Note: the PDK is modified. The flow below ran on ASAP7 with modified .lib files, in which the cells' delays, pin capacitances and power were randomly rescaled. The results are therefore not those of the original ASAP7. The other PDK files (.lef, .gds, wire RC) are unchanged.

**src/rtl/router_port_arbiter.sv**
```systemverilog
// ---------------------------------------------------------------------------
// router_port_arbiter
//
// Shares one router output port among NUM_REQ requesters (0 = local NI,
// 1 = north, 2 = south, 3 = east, 4 = west). A round-robin arbiter picks one
// valid requester per cycle and the winning packet is captured in a
// single-entry output register. Simultaneous packets aimed at the same port
// are serialised instead of being OR-combined into garbage.
//
// Ports
//   i_clk     : clock
//   i_arst_n  : asynchronous active-low reset; deassertion is expected to be
//               synchronous to i_clk (done by the reset controller upstream)
//   i_valid   : per-requester packet valid
//   i_packet  : flattened packets, requester k at [k*PACKET_WIDTH +: PACKET_WIDTH]
//   o_ready   : per-requester accept (combinational, at most one bit set)
//   o_valid   : output register holds a packet
//   o_packet  : registered output packet
//   i_ready   : downstream accepts o_packet this cycle
//   o_grant   : one-hot of the requester whose packet sits in the register,
//               all zeros when the register is empty
// ---------------------------------------------------------------------------

package pa_noc;
  // Width of one APB-over-NoC packet as carried between routers.
  localparam int APB_PACKET_WIDTH = 64;
endpackage

module router_port_arbiter #(
  parameter int NUM_REQ = 5
) (
  input  logic                                        i_clk,
  input  logic                                        i_arst_n,
  input  logic [NUM_REQ-1:0]                          i_valid,
  input  logic [NUM_REQ*pa_noc::APB_PACKET_WIDTH-1:0] i_packet,
  output logic [NUM_REQ-1:0]                          o_ready,
  output logic                                        o_valid,
  output logic [pa_noc::APB_PACKET_WIDTH-1:0]         o_packet,
  input  logic                                        i_ready,
  output logic [NUM_REQ-1:0]                          o_grant
);

  localparam int PACKET_WIDTH = pa_noc::APB_PACKET_WIDTH;
  localparam int PTR_W        = (NUM_REQ > 1) ? $clog2(NUM_REQ) : 1;
  localparam logic [PTR_W-1:0] LAST_IDX = PTR_W'(NUM_REQ - 1);

  typedef enum logic {
    EMPTY = 1'b0,
    FULL  = 1'b1
  } state_e;

  state_e                    state_q;
  state_e                    state_d;

  logic [PTR_W-1:0]          prioPtr_q;
  logic [PTR_W-1:0]          prioPtr_d;
  logic [PACKET_WIDTH-1:0]   packet_q;
  logic [PACKET_WIDTH-1:0]   packet_d;
  logic [NUM_REQ-1:0]        grant_q;
  logic [NUM_REQ-1:0]        grant_d;

  logic [NUM_REQ-1:0]        sel;
  logic [PTR_W-1:0]          winIdx;
  logic                      winFound;
  int                        scanIdx;
  logic [PACKET_WIDTH-1:0]   winPacket;
  logic                      canLoad;
  logic                      xferIn;
  logic                      xferOut;

  // Round-robin scan: start at the priority pointer and walk upwards,
  // wrapping from NUM_REQ-1 back to 0. The first valid requester wins.
  always_comb begin
    sel      = '0;
    winIdx   = '0;
    winFound = 1'b0;
    scanIdx  = 0;
    for (int off = 0; off < NUM_REQ; off++) begin
      scanIdx = int'(prioPtr_q) + off;
      if (scanIdx >= NUM_REQ) begin
        scanIdx = scanIdx - NUM_REQ;
      end
      if (!winFound && i_valid[scanIdx]) begin
        winFound     = 1'b1;
        sel[scanIdx] = 1'b1;
        winIdx       = PTR_W'(scanIdx);
      end
    end
  end

  // Winner packet select as a one-hot AND-OR; sel is never multi-hot, so
  // this is equivalent to an indexed mux without a variable part-select.
  always_comb begin
    winPacket = '0;
    for (int k = 0; k < NUM_REQ; k++) begin
      winPacket = winPacket
                | ({PACKET_WIDTH{sel[k]}} & i_packet[k*PACKET_WIDTH +: PACKET_WIDTH]);
    end
  end

  // FSM state register. EMPTY/FULL mirrors whether the output register
  // currently holds a packet.
  always_ff @(posedge i_clk or negedge i_arst_n) begin
    if (!i_arst_n) begin
      state_q <= EMPTY;
    end else begin
      state_q <= state_d;
    end
  end

  // FSM next state. A new packet always wins over a drain so that a
  // simultaneous out+in keeps the register full (one packet per cycle).
  always_comb begin
    state_d = state_q;
    if (xferIn) begin
      state_d = FULL;
    end else if (xferOut) begin
      state_d = EMPTY;
    end
  end

  // FSM outputs and handshake. The register may load when it is empty or
  // being drained this cycle. o_ready is forced low while reset is held so
  // no requester believes a packet was taken during reset.
  always_comb begin
    o_valid = (state_q == FULL);
    canLoad = !o_valid || i_ready;
    o_ready = '0;
    if (i_arst_n && canLoad) begin
      o_ready = sel;
    end
    xferIn  = |(o_ready & i_valid);
    xferOut = o_valid && i_ready;
  end

  // Datapath next values. The pointer only moves on a transfer in, to the
  // slot just after the winner, so a stalled cycle never reshuffles priority.
  // On a drain without reload the packet is left as-is; only the grant
  // clears to show the register is empty.
  always_comb begin
    packet_d  = packet_q;
    grant_d   = grant_q;
    prioPtr_d = prioPtr_q;
    if (xferIn) begin
      packet_d = winPacket;
      grant_d  = sel;
      if (winIdx == LAST_IDX) begin
        prioPtr_d = '0;
      end else begin
        prioPtr_d = winIdx + PTR_W'(1);
      end
    end else if (xferOut) begin
      grant_d = '0;
    end
  end

  // Datapath registers. Reset discards any buffered packet and returns the
  // priority to requester 0.
  always_ff @(posedge i_clk or negedge i_arst_n) begin
    if (!i_arst_n) begin
      packet_q  <= '0;
      grant_q   <= '0;
      prioPtr_q <= '0;
    end else begin
      packet_q  <= packet_d;
      grant_q   <= grant_d;
      prioPtr_q <= prioPtr_d;
    end
  end

  assign o_packet = packet_q;
  assign o_grant  = grant_q;

endmodule

```
**config.mk**
```make
export PLATFORM = asap7
export DESIGN_NAME = router_port_arbiter
export DESIGN_NICKNAME = d
export VERILOG_FILES = /design/src/rtl/router_port_arbiter.sv
export SDC_FILE = /design/constraint.sdc
export NUM_CORES = 1
export LEC_CHECK = 0
export BUFFER_PORTS_ARGS = -buffer_cell BUFx2_ASAP7_75t_R
export CAP_MARGIN = 20
export CORE_ASPECT_RATIO = 0.5
export CORE_MARGIN = 2
export CORE_UTILIZATION = 48
export CORNER = TC
export CTS_BUF_LIST = BUFx4_ASAP7_75t_R
export CTS_CLUSTER_DIAMETER = 15
export CTS_CLUSTER_SIZE = 16
export DETAILED_ROUTE_END_ITERATION = 10
export GPL_TIMING_DRIVEN = 0
export PLACE_DENSITY_LB_ADDON = 0.12
export SLEW_MARGIN = 20
export SYNTH_ARGS = -nofsm -noshare
export SYNTH_HDL_FRONTEND = slang
export SYNTH_SLANG_ARGS = --single-unit
export TC_NLDM_LIB_FILES = /design/modified/asap7sc7p5t_AO_RVT_TT_nldm_211120.lib /design/modified/asap7sc7p5t_INVBUF_RVT_TT_nldm_220122.lib /design/modified/asap7sc7p5t_OA_RVT_TT_nldm_211120.lib /design/modified/asap7sc7p5t_SIMPLE_RVT_TT_nldm_211120.lib /design/modified/asap7sc7p5t_SEQ_RVT_TT_nldm_220123.lib
export TNS_END_PERCENT = 5
```
**constraint.sdc**
```tcl
# times in ps, capacitances in fF
create_clock -name i_clk -period 470 [get_ports i_clk]
set_input_delay 70.5 -clock i_clk [delete_from_list [all_inputs] [get_ports i_clk]]
set_output_delay 70.5 -clock i_clk [all_outputs]
set_load 5 [all_outputs]
```
**asap7_excerpts/config.mk**
```make
# From asap7/config.mk (excerpt)
# A value set with ?= is a default, which the design's own settings replace.
export DONT_USE_CELLS          = *x1p*_ASAP7* *xp*_ASAP7*
export DONT_USE_CELLS          += SDF* ICG*
export MIN_ROUTING_LAYER       ?= M2
export MIN_CLK_ROUTING_LAYER   ?= M4
export MAX_ROUTING_LAYER       ?= M7
```
**asap7_excerpts/tech.lef**
```lef
# From asap7/lef/asap7_tech_1x_201209.lef (excerpt)
LAYER M2
  TYPE ROUTING ;
  DIRECTION HORIZONTAL ;
  WIDTH 0.018 ;
  PITCH 0.045 0.036 ;
END M2
LAYER M3
  TYPE ROUTING ;
  DIRECTION VERTICAL ;
  PITCH 0.036 ;
  WIDTH 0.018 ;
END M3
LAYER M4
  TYPE ROUTING ;
  DIRECTION HORIZONTAL ;
  PITCH 0.048 ;
  WIDTH 0.024 ;
END M4
LAYER M5
  TYPE ROUTING ;
  DIRECTION VERTICAL ;
  PITCH 0.048 ;
  WIDTH 0.024 ;
END M5
LAYER M6
  TYPE ROUTING ;
  DIRECTION HORIZONTAL ;
  PITCH 0.064 ;
  WIDTH 0.032 ;
END M6
LAYER M7
  TYPE ROUTING ;
  DIRECTION VERTICAL ;
  PITCH 0.064 ;
  WIDTH 0.032 ;
  TYPE ROUTING ;
  DIRECTION VERTICAL ;
END M7
# From asap7/lef/asap7sc7p5t_28_R_1x_220121a.lef (excerpt)
SITE asap7sc7p5t
  CLASS CORE ;
  SIZE 0.054 BY 0.270 ;
END asap7sc7p5t
```
**asap7_excerpts/setRC.tcl**
```tcl
# From asap7/setRC.tcl (excerpt)
# kohm/um and fF/um, for estimates until the routed wires are extracted.
set_layer_rc -layer M2 -resistance 4.62311E-02 -capacitance 1.84542E-01
set_layer_rc -layer M3 -resistance 3.63251E-02 -capacitance 1.53955E-01
set_layer_rc -layer M4 -resistance 2.03083E-02 -capacitance 1.89434E-01
set_layer_rc -layer M5 -resistance 1.93005E-02 -capacitance 1.71593E-01
set_layer_rc -layer M6 -resistance 1.18619E-02 -capacitance 1.76146E-01
set_layer_rc -layer M7 -resistance 1.25311E-02 -capacitance 1.47030E-01
set_wire_rc -signal -resistance 3.23151E-02 -capacitance 1.73323E-01
set_wire_rc -clock -resistance 5.13971E-02 -capacitance 1.44549E-01
```
**asap7_excerpts/modified/cells.lib**
```liberty
/* modified .lib (not the original values) */
/* Excerpt of the modified library that the flow read. Cells: for some kinds of gate, the type with
   the most total area after synthesis of the first run. It also covers part of the worst setup path
   after synthesis of the first run. Delay tables are given for some arcs of that path, cut to the
   rows and columns near its slews and loads. Of an arc's conditions, only those that set its delay
   on the path are kept. The other tables are samples, cut to their first index points. Units and
   nominal conditions, the same in each file, are given once. Other cells, attributes and tables are
   omitted. */
/* /design/modified/asap7sc7p5t_AO_RVT_TT_nldm_211120.lib (modified) */
library (asap7sc7p5t_AO_RVT_TT_nldm_211120) {
  delay_model : table_lookup;
  capacitive_load_unit (1,ff);
  leakage_power_unit : "1pW";
  time_unit : "1ps";
  voltage_unit : "1V";
  input_threshold_pct_fall : 50;
  input_threshold_pct_rise : 50;
  nom_voltage : 0.7;
  output_threshold_pct_fall : 50;
  output_threshold_pct_rise : 50;
  slew_lower_threshold_pct_fall : 10;
  slew_lower_threshold_pct_rise : 10;
  slew_upper_threshold_pct_fall : 90;
  slew_upper_threshold_pct_rise : 90;
  lu_table_template (delay_template_7x7_x1) {
    variable_1 : input_net_transition;
    variable_2 : total_output_net_capacitance;
  }
  power_lut_template (power_template_7x7_x1) {
    variable_1 : input_transition_time;
    variable_2 : total_output_net_capacitance;
  }
  cell (AO222x2_ASAP7_75t_R) {
    area : 0.17496;
    leakage_power () {
      value : 98.4475;
    }
    pin (Y) {
      direction : output;
      function : "(A1 * A2) + (B1 * B2) + (C1 * C2)";
      timing () {
        related_pin : "A1";
        timing_sense : positive_unate;
        timing_type : combinational;
        cell_rise (delay_template_7x7_x1) {
          index_1 ("5, 10, 20");
          index_2 ("1.44, 2.88, 5.76");
          values ( \
            "16.1057, 18.6382, 22.8518", \
            "17.0174, 19.5478, 23.7699", \
            "19.0247, 21.5497, 25.7482" \
          );
        }
      }
      internal_power () {
        related_pin : "C2";
        when : "(!A1 * !A2 * !B1 * !B2 * C1)";
        rise_power (power_template_7x7_x1) {
          index_1 ("5, 10, 20");
          index_2 ("1.44, 2.88, 5.76");
          values ( \
            "0.180612, 0.188425, 0.19734", \
            "0.178366, 0.185817, 0.194569", \
            "0.169404, 0.174776, 0.181888" \
          );
        }
      }
    }
    pin (A1) {
      direction : input;
      capacitance : 0.635632;
    }
    pin (A2) {
      direction : input;
      capacitance : 0.597013;
    }
    pin (B1) {
      direction : input;
      capacitance : 0.631502;
    }
    pin (B2) {
      direction : input;
      capacitance : 0.578893;
    }
    pin (C1) {
      direction : input;
      capacitance : 0.683407;
    }
    pin (C2) {
      direction : input;
      capacitance : 0.633113;
    }
  }
}
/* /design/modified/asap7sc7p5t_INVBUF_RVT_TT_nldm_220122.lib (modified) */
library (asap7sc7p5t_INVBUF_RVT_TT_nldm_211120) {
  lu_table_template (delay_template_7x7_x1) {
    variable_1 : input_net_transition;
    variable_2 : total_output_net_capacitance;
  }
  cell (BUFx2_ASAP7_75t_R) {
    area : 0.0729;
    leakage_power () {
      value : 85.9484;
    }
    pin (Y) {
      direction : output;
      function : "A";
    }
    pin (A) {
      direction : input;
      capacitance : 0.662506;
    }
  }
  cell (BUFx6f_ASAP7_75t_R) {
    area : 0.1458;
    pin (Y) {
      direction : output;
      function : "A";
      timing () {
        related_pin : "A";
        timing_sense : positive_unate;
        timing_type : combinational;
        cell_rise (delay_template_7x7_x1) {
          index_1 ("40, 80");
          index_2 ("5.76, 11.52");
          values ( \
            "18.7616, 21.72", \
            "23.5318, 26.5417" \
          );
        }
      }
    }
    pin (A) {
      direction : input;
      capacitance : 1.49156;
    }
  }
  cell (INVx1_ASAP7_75t_R) {
    area : 0.04374;
    leakage_power () {
      value : 30.1837;
    }
    pin (Y) {
      direction : output;
      function : "!A";
      timing () {
        related_pin : "A";
        timing_sense : negative_unate;
        timing_type : combinational;
        cell_fall (delay_template_7x7_x1) {
          index_1 ("5, 10");
          index_2 ("1.44, 2.88");
          values ( \
            "4.95377, 7.71608", \
            "5.99416, 8.75371" \
          );
        }
      }
    }
    pin (A) {
      direction : input;
      capacitance : 0.843102;
    }
  }
}
/* /design/modified/asap7sc7p5t_OA_RVT_TT_nldm_211120.lib (modified) */
library (asap7sc7p5t_OA_RVT_TT_nldm_211120) {
  lu_table_template (delay_template_7x7_x1) {
    variable_1 : input_net_transition;
    variable_2 : total_output_net_capacitance;
  }
  power_lut_template (power_template_7x7_x1) {
    variable_1 : input_transition_time;
    variable_2 : total_output_net_capacitance;
  }
  cell (OA211x2_ASAP7_75t_R) {
    area : 0.11664;
    pin (Y) {
      direction : output;
      function : "(A1 * B * C) + (A2 * B * C)";
      timing () {
        related_pin : "C";
        timing_sense : positive_unate;
        timing_type : combinational;
        when : "(A1 * A2 * B)";
        cell_fall (delay_template_7x7_x1) {
          index_1 ("10, 20");
          index_2 ("2.88, 5.76, 11.52");
          values ( \
            "42.2991, 48.6748, 59.2461", \
            "45.7163, 52.0624, 62.7365" \
          );
        }
      }
    }
    pin (A1) {
      direction : input;
      capacitance : 0.551544;
    }
    pin (A2) {
      direction : input;
      capacitance : 0.584106;
    }
    pin (B) {
      direction : input;
      capacitance : 0.445008;
    }
    pin (C) {
      direction : input;
      capacitance : 0.457033;
    }
  }
  cell (OA31x2_ASAP7_75t_R) {
    area : 0.2187;
    leakage_power () {
      value : 80.2712;
    }
    pin (Y) {
      direction : output;
      function : "(A1 * B1) + (A2 * B1) + (A3 * B1)";
      internal_power () {
        related_pin : "B1";
        when : "(!A1 * !A2 * A3)";
        rise_power (power_template_7x7_x1) {
          index_1 ("5, 10");
          index_2 ("1.44, 2.88");
          values ( \
            "0.153014, 0.158727", \
            "0.15087, 0.156734" \
          );
        }
      }
    }
    pin (A1) {
      direction : input;
      capacitance : 0.996384;
    }
    pin (A2) {
      direction : input;
      capacitance : 1.00154;
    }
    pin (A3) {
      direction : input;
      capacitance : 1.20191;
    }
    pin (B1) {
      direction : input;
      capacitance : 0.567034;
    }
  }
}
/* /design/modified/asap7sc7p5t_SIMPLE_RVT_TT_nldm_211120.lib (modified) */
library (asap7sc7p5t_SIMPLE_RVT_TT_nldm_211120) {
  lu_table_template (delay_template_7x7_x1) {
    variable_1 : input_net_transition;
    variable_2 : total_output_net_capacitance;
  }
  cell (AND2x2_ASAP7_75t_R) {
    area : 0.08748;
    leakage_power () {
      value : 80.8844;
    }
    pin (Y) {
      direction : output;
      function : "(A * B)";
      timing () {
        related_pin : "B";
        timing_sense : positive_unate;
        timing_type : combinational;
        cell_fall (delay_template_7x7_x1) {
          index_1 ("20, 40");
          index_2 ("1.44, 2.88");
          values ( \
            "14.136, 15.9291", \
            "17.8829, 19.7382" \
          );
        }
      }
    }
    pin (A) {
      direction : input;
      capacitance : 0.63799;
    }
    pin (B) {
      direction : input;
      capacitance : 0.694745;
    }
  }
  cell (NAND2x1_ASAP7_75t_R) {
    area : 0.08748;
    leakage_power () {
      value : 57.4784;
    }
    pin (Y) {
      direction : output;
      function : "(!A) + (!B)";
    }
    pin (A) {
      direction : input;
      capacitance : 1.0595;
    }
    pin (B) {
      direction : input;
      capacitance : 1.05965;
    }
  }
  cell (NAND2x2_ASAP7_75t_R) {
    area : 0.1458;
    pin (Y) {
      direction : output;
      function : "(!A) + (!B)";
      timing () {
        related_pin : "B";
        timing_sense : negative_unate;
        timing_type : combinational;
        cell_rise (delay_template_7x7_x1) {
          index_1 ("20, 40");
          index_2 ("11.52, 23.04");
          values ( \
            "28.5089, 47.6248", \
            "34.8698, 53.8126" \
          );
        }
      }
    }
    pin (A) {
      direction : input;
      capacitance : 2.05659;
    }
    pin (B) {
      direction : input;
      capacitance : 2.18229;
    }
  }
  cell (NOR2x1_ASAP7_75t_R) {
    area : 0.08748;
    leakage_power () {
      value : 49.2377;
    }
    pin (Y) {
      direction : output;
      function : "(!A * !B)";
      timing () {
        related_pin : "A";
        timing_sense : negative_unate;
        timing_type : combinational;
        cell_rise (delay_template_7x7_x1) {
          index_1 ("5, 10, 20");
          index_2 ("0.72, 1.44, 2.88");
          values ( \
            "9.11622, 11.872, 17.301", \
            "10.5931, 13.3707, 18.8279", \
            "12.938, 16.0287, 21.5152" \
          );
        }
      }
    }
    pin (A) {
      direction : input;
      capacitance : 1.06144;
    }
    pin (B) {
      direction : input;
      capacitance : 1.07821;
    }
  }
  cell (OR3x1_ASAP7_75t_R) {
    area : 0.08748;
    leakage_power () {
      value : 33.5874;
    }
    pin (Y) {
      direction : output;
      function : "(A) + (B) + (C)";
    }
    pin (A) {
      direction : input;
      capacitance : 0.603339;
    }
    pin (B) {
      direction : input;
      capacitance : 0.564123;
    }
    pin (C) {
      direction : input;
      capacitance : 0.564415;
    }
  }
  cell (OR5x1_ASAP7_75t_R) {
    area : 0.11664;
    pin (Y) {
      direction : output;
      function : "(A) + (B) + (C) + (D) + (E)";
      timing () {
        related_pin : "C";
        timing_sense : positive_unate;
        timing_type : combinational;
        cell_fall (delay_template_7x7_x1) {
          index_1 ("10, 20, 40");
          index_2 ("2.88, 5.76, 11.52");
          values ( \
            "46.9767, 56.9487, 74.1921", \
            "48.7004, 58.6611, 75.9213", \
            "51.9444, 61.9108, 79.1604" \
          );
        }
      }
    }
    pin (A) {
      direction : input;
      capacitance : 0.526994;
    }
    pin (B) {
      direction : input;
      capacitance : 0.47906;
    }
    pin (C) {
      direction : input;
      capacitance : 0.477366;
    }
    pin (D) {
      direction : input;
      capacitance : 0.478009;
    }
    pin (E) {
      direction : input;
      capacitance : 0.516063;
    }
  }
  cell (TIEHIx1_ASAP7_75t_R) {
    area : 0.04374;
    leakage_power () {
      value : 0.333197;
    }
    pin (H) {
      direction : output;
      function : "1";
    }
  }
  cell (XOR2x2_ASAP7_75t_R) {
    area : 0.16038;
    leakage_power () {
      value : 145.97;
    }
    pin (Y) {
      direction : output;
      function : "(A * !B) + (!A * B)";
      timing () {
        related_pin : "A";
        timing_sense : positive_unate;
        timing_type : combinational;
        when : "!B";
        cell_rise (delay_template_7x7_x1) {
          index_1 ("5, 10, 20");
          index_2 ("1.44, 2.88");
          values ( \
            "19.0378, 22.2665", \
            "20.0348, 23.2613", \
            "21.8833, 25.0948" \
          );
        }
      }
    }
    pin (A) {
      direction : input;
      capacitance : 1.30759;
    }
    pin (B) {
      direction : input;
      capacitance : 1.38028;
    }
  }
}
/* /design/modified/asap7sc7p5t_SEQ_RVT_TT_nldm_220123.lib (modified) */
library (asap7sc7p5t_SEQ_RVT_TT_nldm_220123) {
  lu_table_template (delay_template_7x7) {
    variable_1 : input_net_transition;
    variable_2 : total_output_net_capacitance;
  }
  power_lut_template (passive_power_template_7x1) {
    variable_1 : input_transition_time;
  }
  cell (DFFASRHQNx1_ASAP7_75t_R) {
    area : 0.37908;
    leakage_power () {
      value : 213.531;
    }
    pin (QN) {
      direction : output;
      function : "IQN";
      timing () {
        related_pin : "CLK";
        timing_sense : non_unate;
        timing_type : rising_edge;
        cell_rise (delay_template_7x7) {
          index_1 ("5, 10, 20");
          index_2 ("0.72, 1.44, 2.88");
          values ( \
            "41.5417, 45.7428, 52.6513", \
            "42.9387, 47.1384, 54.0516", \
            "45.6565, 49.8703, 56.7761" \
          );
        }
      }
    }
    pin (CLK) {
      direction : input;
      capacitance : 0.467528;
      internal_power () {
        when : "(!D * !RESETN * !SETN * !QN)";
        rise_power (passive_power_template_7x1) {
          index_1 ("5, 10, 20");
          values ( \
            "0.288375, 0.285237, 0.279966" \
          );
        }
      }
    }
    pin (D) {
      direction : input;
      capacitance : 0.567296;
    }
    pin (RESETN) {
      direction : input;
      capacitance : 0.747188;
    }
    pin (SETN) {
      direction : input;
      capacitance : 1.09024;
    }
    ff (IQN,IQNN) {
      clear : "!SETN";
      clocked_on : "CLK";
      next_state : "!D";
      preset : "!RESETN";
    }
  }
}
```
Results with the modified .lib:
# After elaboration in Yosys (flattened, before gate mapping)
# Cells that the tools add are included.
# word_totals
ramBits	0
regBits	73
rom_bits	0
latch_bits	0
n_memories	0
input_bits	328
wordCells	113
# op_classes
mul	0
addsub	10
n_lt_le_gt_ge	15
reduce_logical	19
n_eq_ne	1
n_shift	0
n_mux	50
bitwise	14
div	0
# op_table
cell	count
$and 64x64->64	5
$or 64x64->64	4
$ge 32x1->1 const B	5
$lt 32x5->1 const B	5
$mux 32	5
$mux 5	8
$mux 1	21
$or 5x5->5	4
$sub 4x3->5 const B	4
$mux 3	6
$ge 4x3->1 const B	4
$bmux 1 s3	5
$demux 1 s3	5
$logic_and 1x1->1	11
$add 3x2->4 const B	2
$and 5x5->5	1
$logic_not 1->1	5
$reduce_or 5->1	1
$add 3x1->4 const B	1
$add 3x3->4 const B	1
$sub 3x3->4 const B	1
$add 3x1->3 const B	1
$eq 3x3->1 const B	1
$ge 3x3->1 const B	1
2 further kinds	2

# Longest topological paths before layout
# Gate-level depths: netlist of the first run.
# logic_depth
ltp_word	23
depth_mapped	14

# Worst setup path before layout of the first run
# OpenSTA, ideal clock, no wires.
# synth_path
kind	input-to-reg
from	input port i_valid[4]
to	register packet_q[10], in the netlist o_packet[10]
arrival_ps	376.9
path_slack_ps	77.8
t_required_ps	454.6
stages	12
cell_sequence	INVx1 -> OR3x1 -> OA211x2 -> AND2x2 -> BUFx3 -> AND3x1 -> AND3x1 -> OR4x1 -> OR5x1 -> NAND2x2 -> BUFx6f -> OA31x2
# synth_via
elab_chain_cells	21
word_cells_on_any_way	48
# synth_lines
item	line_no	rtl
from (decl)	34	input logic [NUM_REQ-1:0] i_valid,
$bmux 1 s3	83	if (!winFound && i_valid[scanIdx]) begin
$mux 1 (not written as such) (2 in series)	83	
$mux 1	83	
$logic_not 1->1	83	
$logic_and 1x1->1	83	
$mux 1	83	
$logic_not 1->1	83	
$logic_and 1x1->1	83	
$mux 1	83	
$logic_not 1->1	83	
$logic_and 1x1->1	83	
$mux 1	83	
$logic_not 1->1	83	
$logic_and 1x1->1	83	
$mux 5	83	
$and 64x64->64	97	| ({PACKET_WIDTH{sel[k]}} & i_packet[k*PACKET_WIDTH +: PACKET_WIDTH]);
$or 64x64->64 (4 in series)	97	
to (signal assigned)	165	packet_q <= packet_d;
to (decl)	57	logic [PACKET_WIDTH-1:0] packet_q;
# Parallel ways exist; a longest one is shown, timed or not. The select of a mux whose other input is x is not followed.
# A chain may end at the register's enable or synchronous reset.

# Worst setup path after layout of the first run
# layout_path
from	register prioPtr_q[0]
to	output port o_ready[2]
# layout_via
elab_chain_cells	19
word_cells_on_any_way	81
# layout_lines
item	line_no	rtl
from (decl)	55	logic [PTR_W-1:0] prioPtr_q;
from (signal assigned)	167	prioPtr_q <= prioPtr_d;
parallel branches: the longest is 17 deep, another holds $ge 32x1->1	--	
$mux 5 (*)	83	
$mux 5 (*)	129	if (i_arst_n && canLoad) begin
to (decl)	36	output logic [NUM_REQ-1:0] o_ready,
# Every way passes the cells marked *. The select of a mux whose other input is x is not followed.

# The excerpt's cells in the synthesized netlist of the first run
# synth_cell_usage
lib_cell	count	area_um2
DFFASRHQNx1	73	27.673
OA31x2	66	14.434
AO222x2	64	11.197
BUFx2	57	4.155
INVx1	74	3.237
AND2x2	23	2.012
BUFx6f	8	1.166
OR3x1	13	1.137
NAND2x1	12	1.050
NOR2x1	7	0.612
OA211x2	3	0.350
OR5x1	2	0.233
XOR2x2	1	0.160
NAND2x2	1	0.146
TIEHIx1	1	0.044
other types (24)	213	23.605
all cells	618	91.212

# Worst setup path after synthesis of the first run, arc by arc
# OpenSTA, ideal clock, no wires.
# synth_path_start
kind	input-to-reg
port_arrival_ps	70.5
# synth_arcs
lib_cell	pins	edge_in_out	input_transition_ps	output_load_fF	cell_delay_ps
INVx1	A -> Y	rise -> fall	0.0	1.62	4.3
OR3x1	B -> Y	fall -> fall	7.1	1.47	26.6
OA211x2	C -> Y	fall -> fall	14.3	3.11	44.3
AND2x2	B -> Y	fall -> fall	21.1	2.01	15.0
BUFx3	A -> Y	fall -> fall	6.9	8.36	18.1
AND3x1	A -> Y	fall -> fall	15.9	1.43	11.7
AND3x1	B -> Y	fall -> fall	7.6	0.58	8.7
OR4x1	D -> Y	fall -> fall	4.4	3.13	40.5
OR5x1	C -> Y	fall -> fall	25.5	3.63	52.2
NAND2x2	B -> Y	fall -> rise	30.5	13.36	34.9
BUFx6f	A -> Y	rise -> rise	54.9	9.78	22.6
OA31x2	A1 -> Y	rise -> rise	13.7	0.57	27.6
# synth_capture
arrival_ps	376.9
t_required_ps	454.6
path_slack_ps	77.8

Results with the modified .lib:
==> qor.yml, run 1 <==
worst_setup_path:
  cpMostUsedCell: "BUFx3"
  cp_slowest_stage_delay_ps: 56
  r2r_start: "prioPtr_q[0]"
  critPathSlowestCell: "DFFASRHQNx1"
  arrival_ps: 387
  cp_max_fo: 10
  path_buf_inv: 5
  r2r-end: "o_packet[10]"
  cp-start-kind: "flip-flop"
  r2r_slack_ps: 30
  cp_top_family: "simple AND/OR/NAND/NOR gates"
  crit_chain: "BUFx3 -> NAND2x1 -> OR3x1 -> OA211x2 -> AND2x2 -> BUFx3 -> AND4x1 -> AND2x2 -> OR3x2 -> BUFx3 -> BUFx3 -> AND2x2 -> BUFx2"
  path_class: "reg -> out"
  critPathCaptureType: "output port"
  reg2regPathDepth: 13
  critical_path_required_ps: 400
drt:
  avgViaCountPerCell: 8.043
  wl_m3_mm: 1.555
  routedWlPerCell_um: 3.057
  routed_wl_mm: 3.607
  drt_iter0_drc: 307
  wl_m2_mm: 1.093
  route.detailed.drc: 0
  wl_m4_um: 447
  via_count: 9491
  firstDrtPassIters: 4
  antenna_left: 0
floorplanning:
  row_count: 35
  initial_core_util: 0.4965
  io-pin-count: 403
  die-area_um2: 323.0
  core_area_um2: 183.7
  die_y_um: 13.75
  die_w_um: 23.49
timing:
  hold_violations: 0
  skew_ps: 3.455
  fin_hold_ws_ps: 25.08
  tightest_slew_ps: 69.33
  fin_crit_ps: 457.9
  setup_viol: 0
  finalCritPeriodShare: 0.9743
  maxSlewViolCount: 0
  grt_setup_unrepaired: "no"
  max_freq_mhz: 2184
  fin_setup_tns_ps: 0
  slew_headroom: 0.7833
synthesis:
  synth-seq-cells: 73
  synth_area_um2: 91.21
  syn-instance-count: 618
  ys_seq_area_frac: 0.3034
  syn_avg_cell_area_um2: 0.1476
  synthArstFlopShare: 1.000
  ys_types: 39
  synth-main-ff-cell: "DFFASRHQNx1"
  yosysWarnings: 1
layout:
  mostFrequentLayoutCells: "BUFx2, INVx1, DFFASRHQNx1, TIEHIx1, AO21x1"
  fin_util: 0.6960
  antenna-diode-count: 0
  final_common_cell: "BUFx2"
  fillers: 1043
  final_cell_area_um2: 127.9
  drive_gt1_frac: 0.5982
  final_net_count: 1434
  synthToLayoutAreaGrowth_pct: 40.17
placement:
  postPlaceCellArea_um2: 125.7
  numPortBuffers: 402
  dp_hpwl_mm: 3.042
  gp_congestion: 0.6093
clocking:
  clk_latency_ps: 45
  cts_tree: "done"
  cts_buffer_depth: 2
  htree_levels: 3
  cts.clk_slew.worst_paths_ps: 18
  numCtsBuffers: 9
  cts_root_buf: "BUFx4"
  numClockSinks: 73
global_route:
  grt_pass1_wl_mm: 5.206
  grt_pass1_vias: 8850
  overflow: 0
  grtUsageTotal: 0.1275
  grt_max_degree: 75
flow_run:
  maxCapViolations: 0
status:
  outcome: "completed"
min_path:
  hold_path_class: "in -> async"
[final cells by class]
cell class	count	area (um2)	area share
tap	70	2.041	0.01597
multi-input combinational	399	54.51	0.4264
buffer	69	5.730	0.04482
inverter	75	3.295	0.02577
timing repair buffer	406	30.12	0.2356
sequential	73	27.67	0.2164
clock inverter	6	0.3645	0.002851
tie	73	3.193	0.02497
clock buffer	9	0.9185	0.007184
[routing by layer]
layer / vias to the layer above / GRT usage / part of all wire
M7: - / 0 / 0
M6: 0 / 0 / 0
M5: 2 / 0.1019 / 0.14
M4: 401 / 0.05392 / 0.12
M3: 874 / 0.2319 / 0.43
M2: 4871 / 0.2461 / 0.30
M1: 3343 / - / -
[registers in the layout, summed over array words and instances, names as in the netlist]
signal / count
o_valid: 1
o_packet: 64
o_grant: 5
prioPtr_q: 3
[cells by family after synthesis]
| group | Yosys count | synth area share |
|---|---|---|
| AO/OA/AOI/OAI | 309 | 0.5010 |
| buffers and inverters | 145 | 0.09926 |
| AND/OR/NAND/NOR | 89 | 0.09415 |
| flip-flops | 73 | 0.3034 |
| XOR/XNOR | 1 | 0.001758 |
| other | 1 | 0.0004795 |
[worst max-delay path by stage]
stage / end / slack (ps) / cells after the start / startpoint
after global routing: o_ready[2] / 0.3 / 13 / prioPtr_q[0]
final: o_ready[2] / 12 / 13 / prioPtr_q[0]
after global placement: o_packet[10] / 29 / 13 / i_valid[4]
after detailed placement: o_packet[63] / 27 / 13 / i_valid[4]
after CTS: o_ready[2] / 0.06 / 13 / prioPtr_q[0]
after floorplan: o_packet[10] / 78 / 12 / i_valid[4]
[metrics by stage]
stage | cells | worst slack (ps)
floorplan | 690 | 77.76
global placement | 1162 | 28.97
detailed placement | 1162 | 26.58
CTS | 1179 | 0.06081
global route | 1180 | 0.3326
finish | 1180 | 12.09
[cells in the mapped netlist (all sizes together), types with 8 or more instances]
cell       number  area share
AO32            8       0.010
OA21            9       0.010
BUF            70       0.063
NAND2          13       0.013
AO21           71       0.068
INV            75       0.036
OR3            13       0.012
DFFASRHQN      73        0.30
AO22           65       0.094
AND3           12       0.012
AND2           23       0.022
OA31           66        0.16
AO222          64        0.12
[what timing repair did]
action,4_1_cts,5_1_grt
pin swaps,0,1
endpoints found under the setup margin,2,3
gates resized for setup,1,4
setup buffers,2,0
hold buffers,0,0
Power of run 1 is left out: the tool's default activity adds up to more than one toggle a clock period on the data nets, which glitch-free logic cannot reach.
==> run 2, diff against run 1 <==
- CTS_CLUSTER_DIAMETER: 15 -> 40
- PLACE_DENSITY: default -> 0.85
- PLACE_DENSITY_LB_ADDON: 0.12 -> default
Results with the modified .lib:
==> run 2 against run 1 <==
  * Maximum frequency fell by 1.0%
  * Via count up 1.2%
  * Non-clock buffer count up 2
  * Register-to-register slack worse by 7 ps
  * Clock skew barely moved
  * Global-route usage up 0.30 points
  * Critical path depth unchanged
  * Sequential cell count is the same
  * Critical endpoint is now o_ready[3]
==> qor.yml, run 2 (synthesis gave the netlist of run 1 again) <==
worst_setup_path:
  cp_slowest_stage_delay_ps: 60  # +4 ps
  arrival_ps: 392  # +5 ps
  cp-start-kind: "flip-flop"
  path_buf_inv: 5  # unchanged
  critPathSlowestCell: "DFFASRHQNx1"
  crit_chain: "BUFx3 -> NAND2x1 -> OR3x1 -> OA211x2 -> AND2x2 -> BUFx3 -> AND4x1 -> AO32x1 -> OR3x2 -> BUFx6f -> BUFx3 -> AND2x2 -> BUFx2"
  cpMostUsedCell: "BUFx3"
  critical_path_required_ps: 400  # about the same
  critPathCaptureType: "output port"
  cp_top_family: "simple AND/OR/NAND/NOR gates"
  path_class: "reg -> out"
  cp_max_fo: 10  # unchanged
layout:
  synthToLayoutAreaGrowth_pct: 40.62
  mostFrequentLayoutCells: "BUFx2, INVx1, DFFASRHQNx1, TIEHIx1, AO21x1"
  final_common_cell: "BUFx2"
  final_net_count: 1436  # +0.14%
  antenna-diode-count: 0  # unchanged
  largest_reg_flops: 64  # unchanged
  drive_gt1_frac: 0.6025  # +0.004320
  fin_util: 0.6982  # +0.002223
global_route:
  grt_pass1_wl_mm: 5.297  # +1.7%
  grtUsageTotal: 0.1305  # +0.003046
  overflow: 0  # unchanged
  grt_max_degree: 75  # unchanged
  grt_pass1_vias: 9105  # +2.9%
  grt_util_m2: 0.2306  # -0.01552
  grtUsagem4: 0.05606  # +0.002138
  grtUsagem3: 0.2465  # +0.01466
  top_usage_layer: "M3"
status:
  outcome: "completed"
drt:
  routedWlPerCell_um: 3.128  # +2.3%
  route.detailed.drc: 0  # unchanged
  firstDrtPassIters: 4  # unchanged
  routed_wl_mm: 3.697  # +2.5%
  drt_iter0_drc: 204  # -34%
  antenna_left: 0  # unchanged
  avgViaCountPerCell: 8.124  # +1.0%
  via_count: 9603  # +1.2%
min_path:
  hold_path_class: "in -> async"
timing:
  max_freq_mhz: 2162  # -1.0%
  setup_viol: 0  # unchanged
  fin_crit_ps: 462.5  # +4.626 ps
  maxSlewViolCount: 0  # unchanged
  tightest_slew_ps: 71.35  # +2.022 ps
  skew_ps: 3.495  # +0.03967 ps
  slew_headroom: 0.7770  # -0.006320
  hold_violations: 0  # unchanged
  finalCritPeriodShare: 0.9841  # +0.009843
clocking:
  clk_latency_ps: 44  # about the same
  htree_levels: 3  # unchanged
  cts_root_buf: "BUFx4"
  numCtsBuffers: 9  # unchanged
  cts_tree: "done"
  cts.clk_slew.worst_paths_ps: 18  # about the same
  cts_buffer_depth: 2  # unchanged
  numClockSinks: 73  # unchanged
floorplanning:
  die_y_um: 13.75  # unchanged
  die-area_um2: 323.0  # unchanged
  initial_core_util: 0.4965  # unchanged
  row_count: 35  # unchanged
  die_w_um: 23.49  # unchanged
  core_area_um2: 183.7  # unchanged
  io-pin-count: 403  # unchanged
placement:
  numPortBuffers: 402  # unchanged
  gp_congestion: 0.6674  # +9.5%
  dp_hpwl_mm: 3.128  # +2.8%
flow_run:
  maxCapViolations: 0  # unchanged
[run 2: cell count changes in the layout (fill, tap and decap cells not counted), sizes merged]
cell,delta
BUF,+2
[run 2: final timing paths]
| kind | startpoint | end | slack, ps | depth (start not counted) |
|---|---|---|---|---|
| max in group asynchronous | i_arst_n | o_packet[26] | 364 | 3 |
| min in group i_clk | i_ready | o_valid | 36 | 2 |
| setup reg to reg | prioPtr_q[0] | o_packet[13] | 23 | 13 |
| hold / removal | i_arst_n | o_packet[61] | 27 | 1 |
| setup / recovery | prioPtr_q[0] | o_ready[3] | 7 | 13 |
| hold reg to reg | o_grant[3] | o_grant[3] | 51 | 2 |
[run 2: final cells by class]
type | count | area (um2)
fillers | 1041 | 55.45
multi-input cells | 399 | 54.65
repair buffers | 408 | 30.30
flip-flops and latches | 73 | 27.67
plain buffers | 69 | 5.832
inverters | 75 | 3.295
tie cells | 73 | 3.193
well taps | 70 | 2.041
clock buffers | 9 | 0.9185
clock inverters | 6 | 0.3645
[run 2: stage by stage]
stage | TNS [ps] | hold slack (ps) | area, um2 | std cells | worst slack (ps)
after floorplan | 0 | 49.98 | 94.36 | 690 | 77.76
after global placement | 0 | 51.26 | 125.7 | 1162 | 28.42
after detailed placement | 0 | 51.47 | 125.7 | 1162 | 26.21
after CTS | -0.4295 | 35.24 | 127.3 | 1179 | -0.4295
after global routing | -0.2422 | 27.15 | 128.3 | 1182 | -0.2422
final | 0 | 27.00 | 128.3 | 1182 | 7.467
[run 2: worst reg2reg max path, stage delays in order (launching register included)]
cell and delay, ps:
DFFASRHQNx1 60, BUFx3 19, NAND2x1 9, OR3x1 30, OA211x2 46, AND2x2 16, BUFx3 19, AND3x1 15
AND3x1 9, OR4x1 47, OR5x1 58, NAND2x2 40, BUFx6f 29, OA31x2 35
[run 2: per-layer routing]
metal,wire length (um),part of all wire
M2,994,0.27
M3,1618,0.44
M5,575,0.16
M4,508,0.14
M7,0,0
M6,0,0
[run 2: timing repair]
| action | in CTS | in global routing |
|---|---|---|
| endpoints found under the hold margin | 0 | 0 |
| gates cloned | 0 | 0 |
| setup buffers | 2 | 2 |
| pin swaps | 1 | 2 |
| endpoints found under the setup margin | 2 | 3 |
| resized for setup | 3 | 9 |
| hold buffers | 0 | 0 |
Power of run 2 is left out for the same reason.
==> run 3, diff against run 2 <==
- REMOVE_ABC_BUFFERS: default -> 1
Results with the modified .lib:
==> run 3 against run 2 <==
  * Sequential share of layout area decreased by 0.26 points
  * First-iteration DRC count up 57%
  * Critical path depth grew 3
  * Largest cell class unchanged
  * Non-clock buffer count fell by 21
  * Routed wire length increased by 2.1%
  * Sequential cell count did not move
  * Maximum frequency shrank 0.15%
  * Critical endpoint is now o_packet[38]
  * Utilization up 0.87 points
==> qor.yml, run 3 (synthesis gave the netlist of run 1 again) <==
layout:
  fillers: 947  # -9.0%
  final_net_count: 1418  # -1.3%
  synthToLayoutAreaGrowth_pct: 42.36
  drive_gt1_frac: 0.5991  # -0.003431
  final_cell_area_um2: 129.8  # +1.2%
  mostFrequentLayoutCells: "BUFx2, DFFASRHQNx1, TIEHIx1"
  final_common_cell: "BUFx2"
  largest_reg_flops: 64  # unchanged
  antenna-diode-count: 0  # unchanged
clocking:
  numClockSinks: 73  # unchanged
  cts.clk_slew.worst_paths_ps: 21  # +3 ps
  htree_levels: 3  # unchanged
  numCtsBuffers: 9  # unchanged
  cts_buffer_depth: 2  # unchanged
  hold_buffers: 0  # unchanged
  cts_root_buf: "BUFx4"
  clk_latency_ps: 44  # about the same
  cts_tree: "done"
global_route:
  grt_pass1_vias: 8898  # -2.3%
  overflow: 0  # unchanged
  grtUsageTotal: 0.1332  # +0.002725
  grt_max_degree: 75  # unchanged
  grt_pass1_wl_mm: 5.393  # +1.8%
timing:
  slew_headroom: 0.4423  # -0.3348
  fin_crit_ps: 463.2  # +0.7058 ps
  grt_setup_unrepaired: "no"
  skew_ps: 2.522  # -0.9726 ps
  fin_hold_ws_ps: 22.26  # -4.733 ps
  maxSlewViolCount: 0  # unchanged
  setup_viol: 0  # unchanged
  tightest_slew_ps: 178.5  # +107.1 ps
  max_freq_mhz: 2159  # -0.15%
  finalCritPeriodShare: 0.9856  # +0.001502
  hold_violations: 0  # unchanged
floorplanning:
  row_count: 35  # unchanged
  die_y_um: 13.75  # unchanged
  die-area_um2: 323.0  # unchanged
  io-pin-count: 403  # unchanged
  die_w_um: 23.49  # unchanged
  core_area_um2: 183.7  # unchanged
  initial_core_util: 0.4965  # unchanged
status:
  outcome: "completed"
placement:
  dp_hpwl_mm: 2.951  # -5.6%
  postPlaceCellArea_um2: 124.2  # -1.2%
  numPortBuffers: 402  # unchanged
  gp_congestion: 0.6661  # -0.19%
worst_setup_path:
  cp-start-kind: "flip-flop"
  cp_max_fo: 22  # +12
  r2r_slack_ps: 7  # -16 ps
  critPathSlowestCell: "DFFASRHQNx1"
  path_class: "reg -> reg"
  critPathCaptureType: "flip-flop"
  arrival_ps: 495  # +102 ps
  r2r_start: "prioPtr_q[1]"
  cp_slowest_stage_delay_ps: 62  # +2 ps
  r2r-end: "o_packet[38]"
  crit_chain: "BUFx3 -> NAND2x1 -> OR3x1 -> OA211x2 -> NAND2x2 -> OA21x2 -> NOR2x1 -> OR3x1 -> BUFx6f -> BUFx6f -> OR5x2 -> BUFx10 -> NAND2x2 -> BUFx16f -> BUFx12f -> OA31x2"
  reg2regPathDepth: 16  # +3
  critical_path_required_ps: 501  # +102 ps
min_path:
  hold_path_class: "in -> async"
drt:
  wl_m3_mm: 1.656  # +2.3%
  routedWlPerCell_um: 3.241  # +3.6%
  avgViaCountPerCell: 8.377  # +3.1%
  antenna_left: 0  # unchanged
  route.detailed.drc: 0  # unchanged
  wl_m2_um: 976  # -1.8%
  routed_wl_mm: 3.776  # +2.1%
  via_count: 9759  # +1.6%
  wl_m4_um: 576  # +13%
  firstDrtPassIters: 4  # unchanged
  drt_iter0_drc: 321  # +57%
flow_run:
  maxCapViolations: 0  # unchanged
[run 3: worst max-delay path by stage]
stage,cells past startpoint,slack [ps],from,endpoint
6_report,16,7,prioPtr_q[1],o_packet[38]
5_1_grt,16,2,prioPtr_q[1],o_packet[38]
4_1_cts,17,2,prioPtr_q[2],o_packet[23]
3_5_place_dp,15,-221,prioPtr_q[0],o_packet[38]
3_3_place_gp,10,-644,prioPtr_q[0],o_packet[23]
2_1_floorplan,10,-454,prioPtr_q[0],o_packet[0]
[run 3: critical path: cells and delay by family, from the launching register on]
family          cells  cell delay [ps]
flops               1               62
simple gates        7              152
compound gates      3              109
buf+inv             6              102
[run 3: through the flow]
stage	setup WS, ps	util	TNS, ps	cells
2_1_floorplan	-453.8	-	-32933	620
3_3_place_gp	-643.9	0.6529	-46756	1092
3_5_place_dp	-220.6	0.6760	-15114	1116
4_1_cts	2.276	0.7013	0	1159
5_1_grt	1.511	0.7068	0	1165
6_report	6.761	0.7068	0	1165
[run 3: layer usage]
| layer | track usage | vias up |
|---|---|---|
| M1 | - | 3321 |
| M2 | 0.2440 | 4919 |
| M3 | 0.2426 | 1094 |
| M4 | 0.06627 | 423 |
| M5 | 0.1113 | 2 |
| M6 | 0 | 0 |
| M7 | 0 | - |
[run 3: area by class of cell]
cell class | count | area [um2] | share of cell area
clock buffer | 9 | 0.9185 | 0.007074
clock inverter | 7 | 0.5540 | 0.004267
inverter | 75 | 3.339 | 0.02571
multi-input combinational | 402 | 55.11 | 0.4244
sequential | 73 | 27.67 | 0.2131
tap | 70 | 2.041 | 0.01572
tie | 73 | 3.193 | 0.02459
timing repair buffer | 456 | 37.02 | 0.2851
[run 3: repair_timing]
item,in CTS,in global routing
resized for setup,13,1
gates cloned,3,2
endpoints found under the setup margin,78,55
pin swaps,10,20
setup buffers,25,3
Power of run 3 is left out for the same reason.
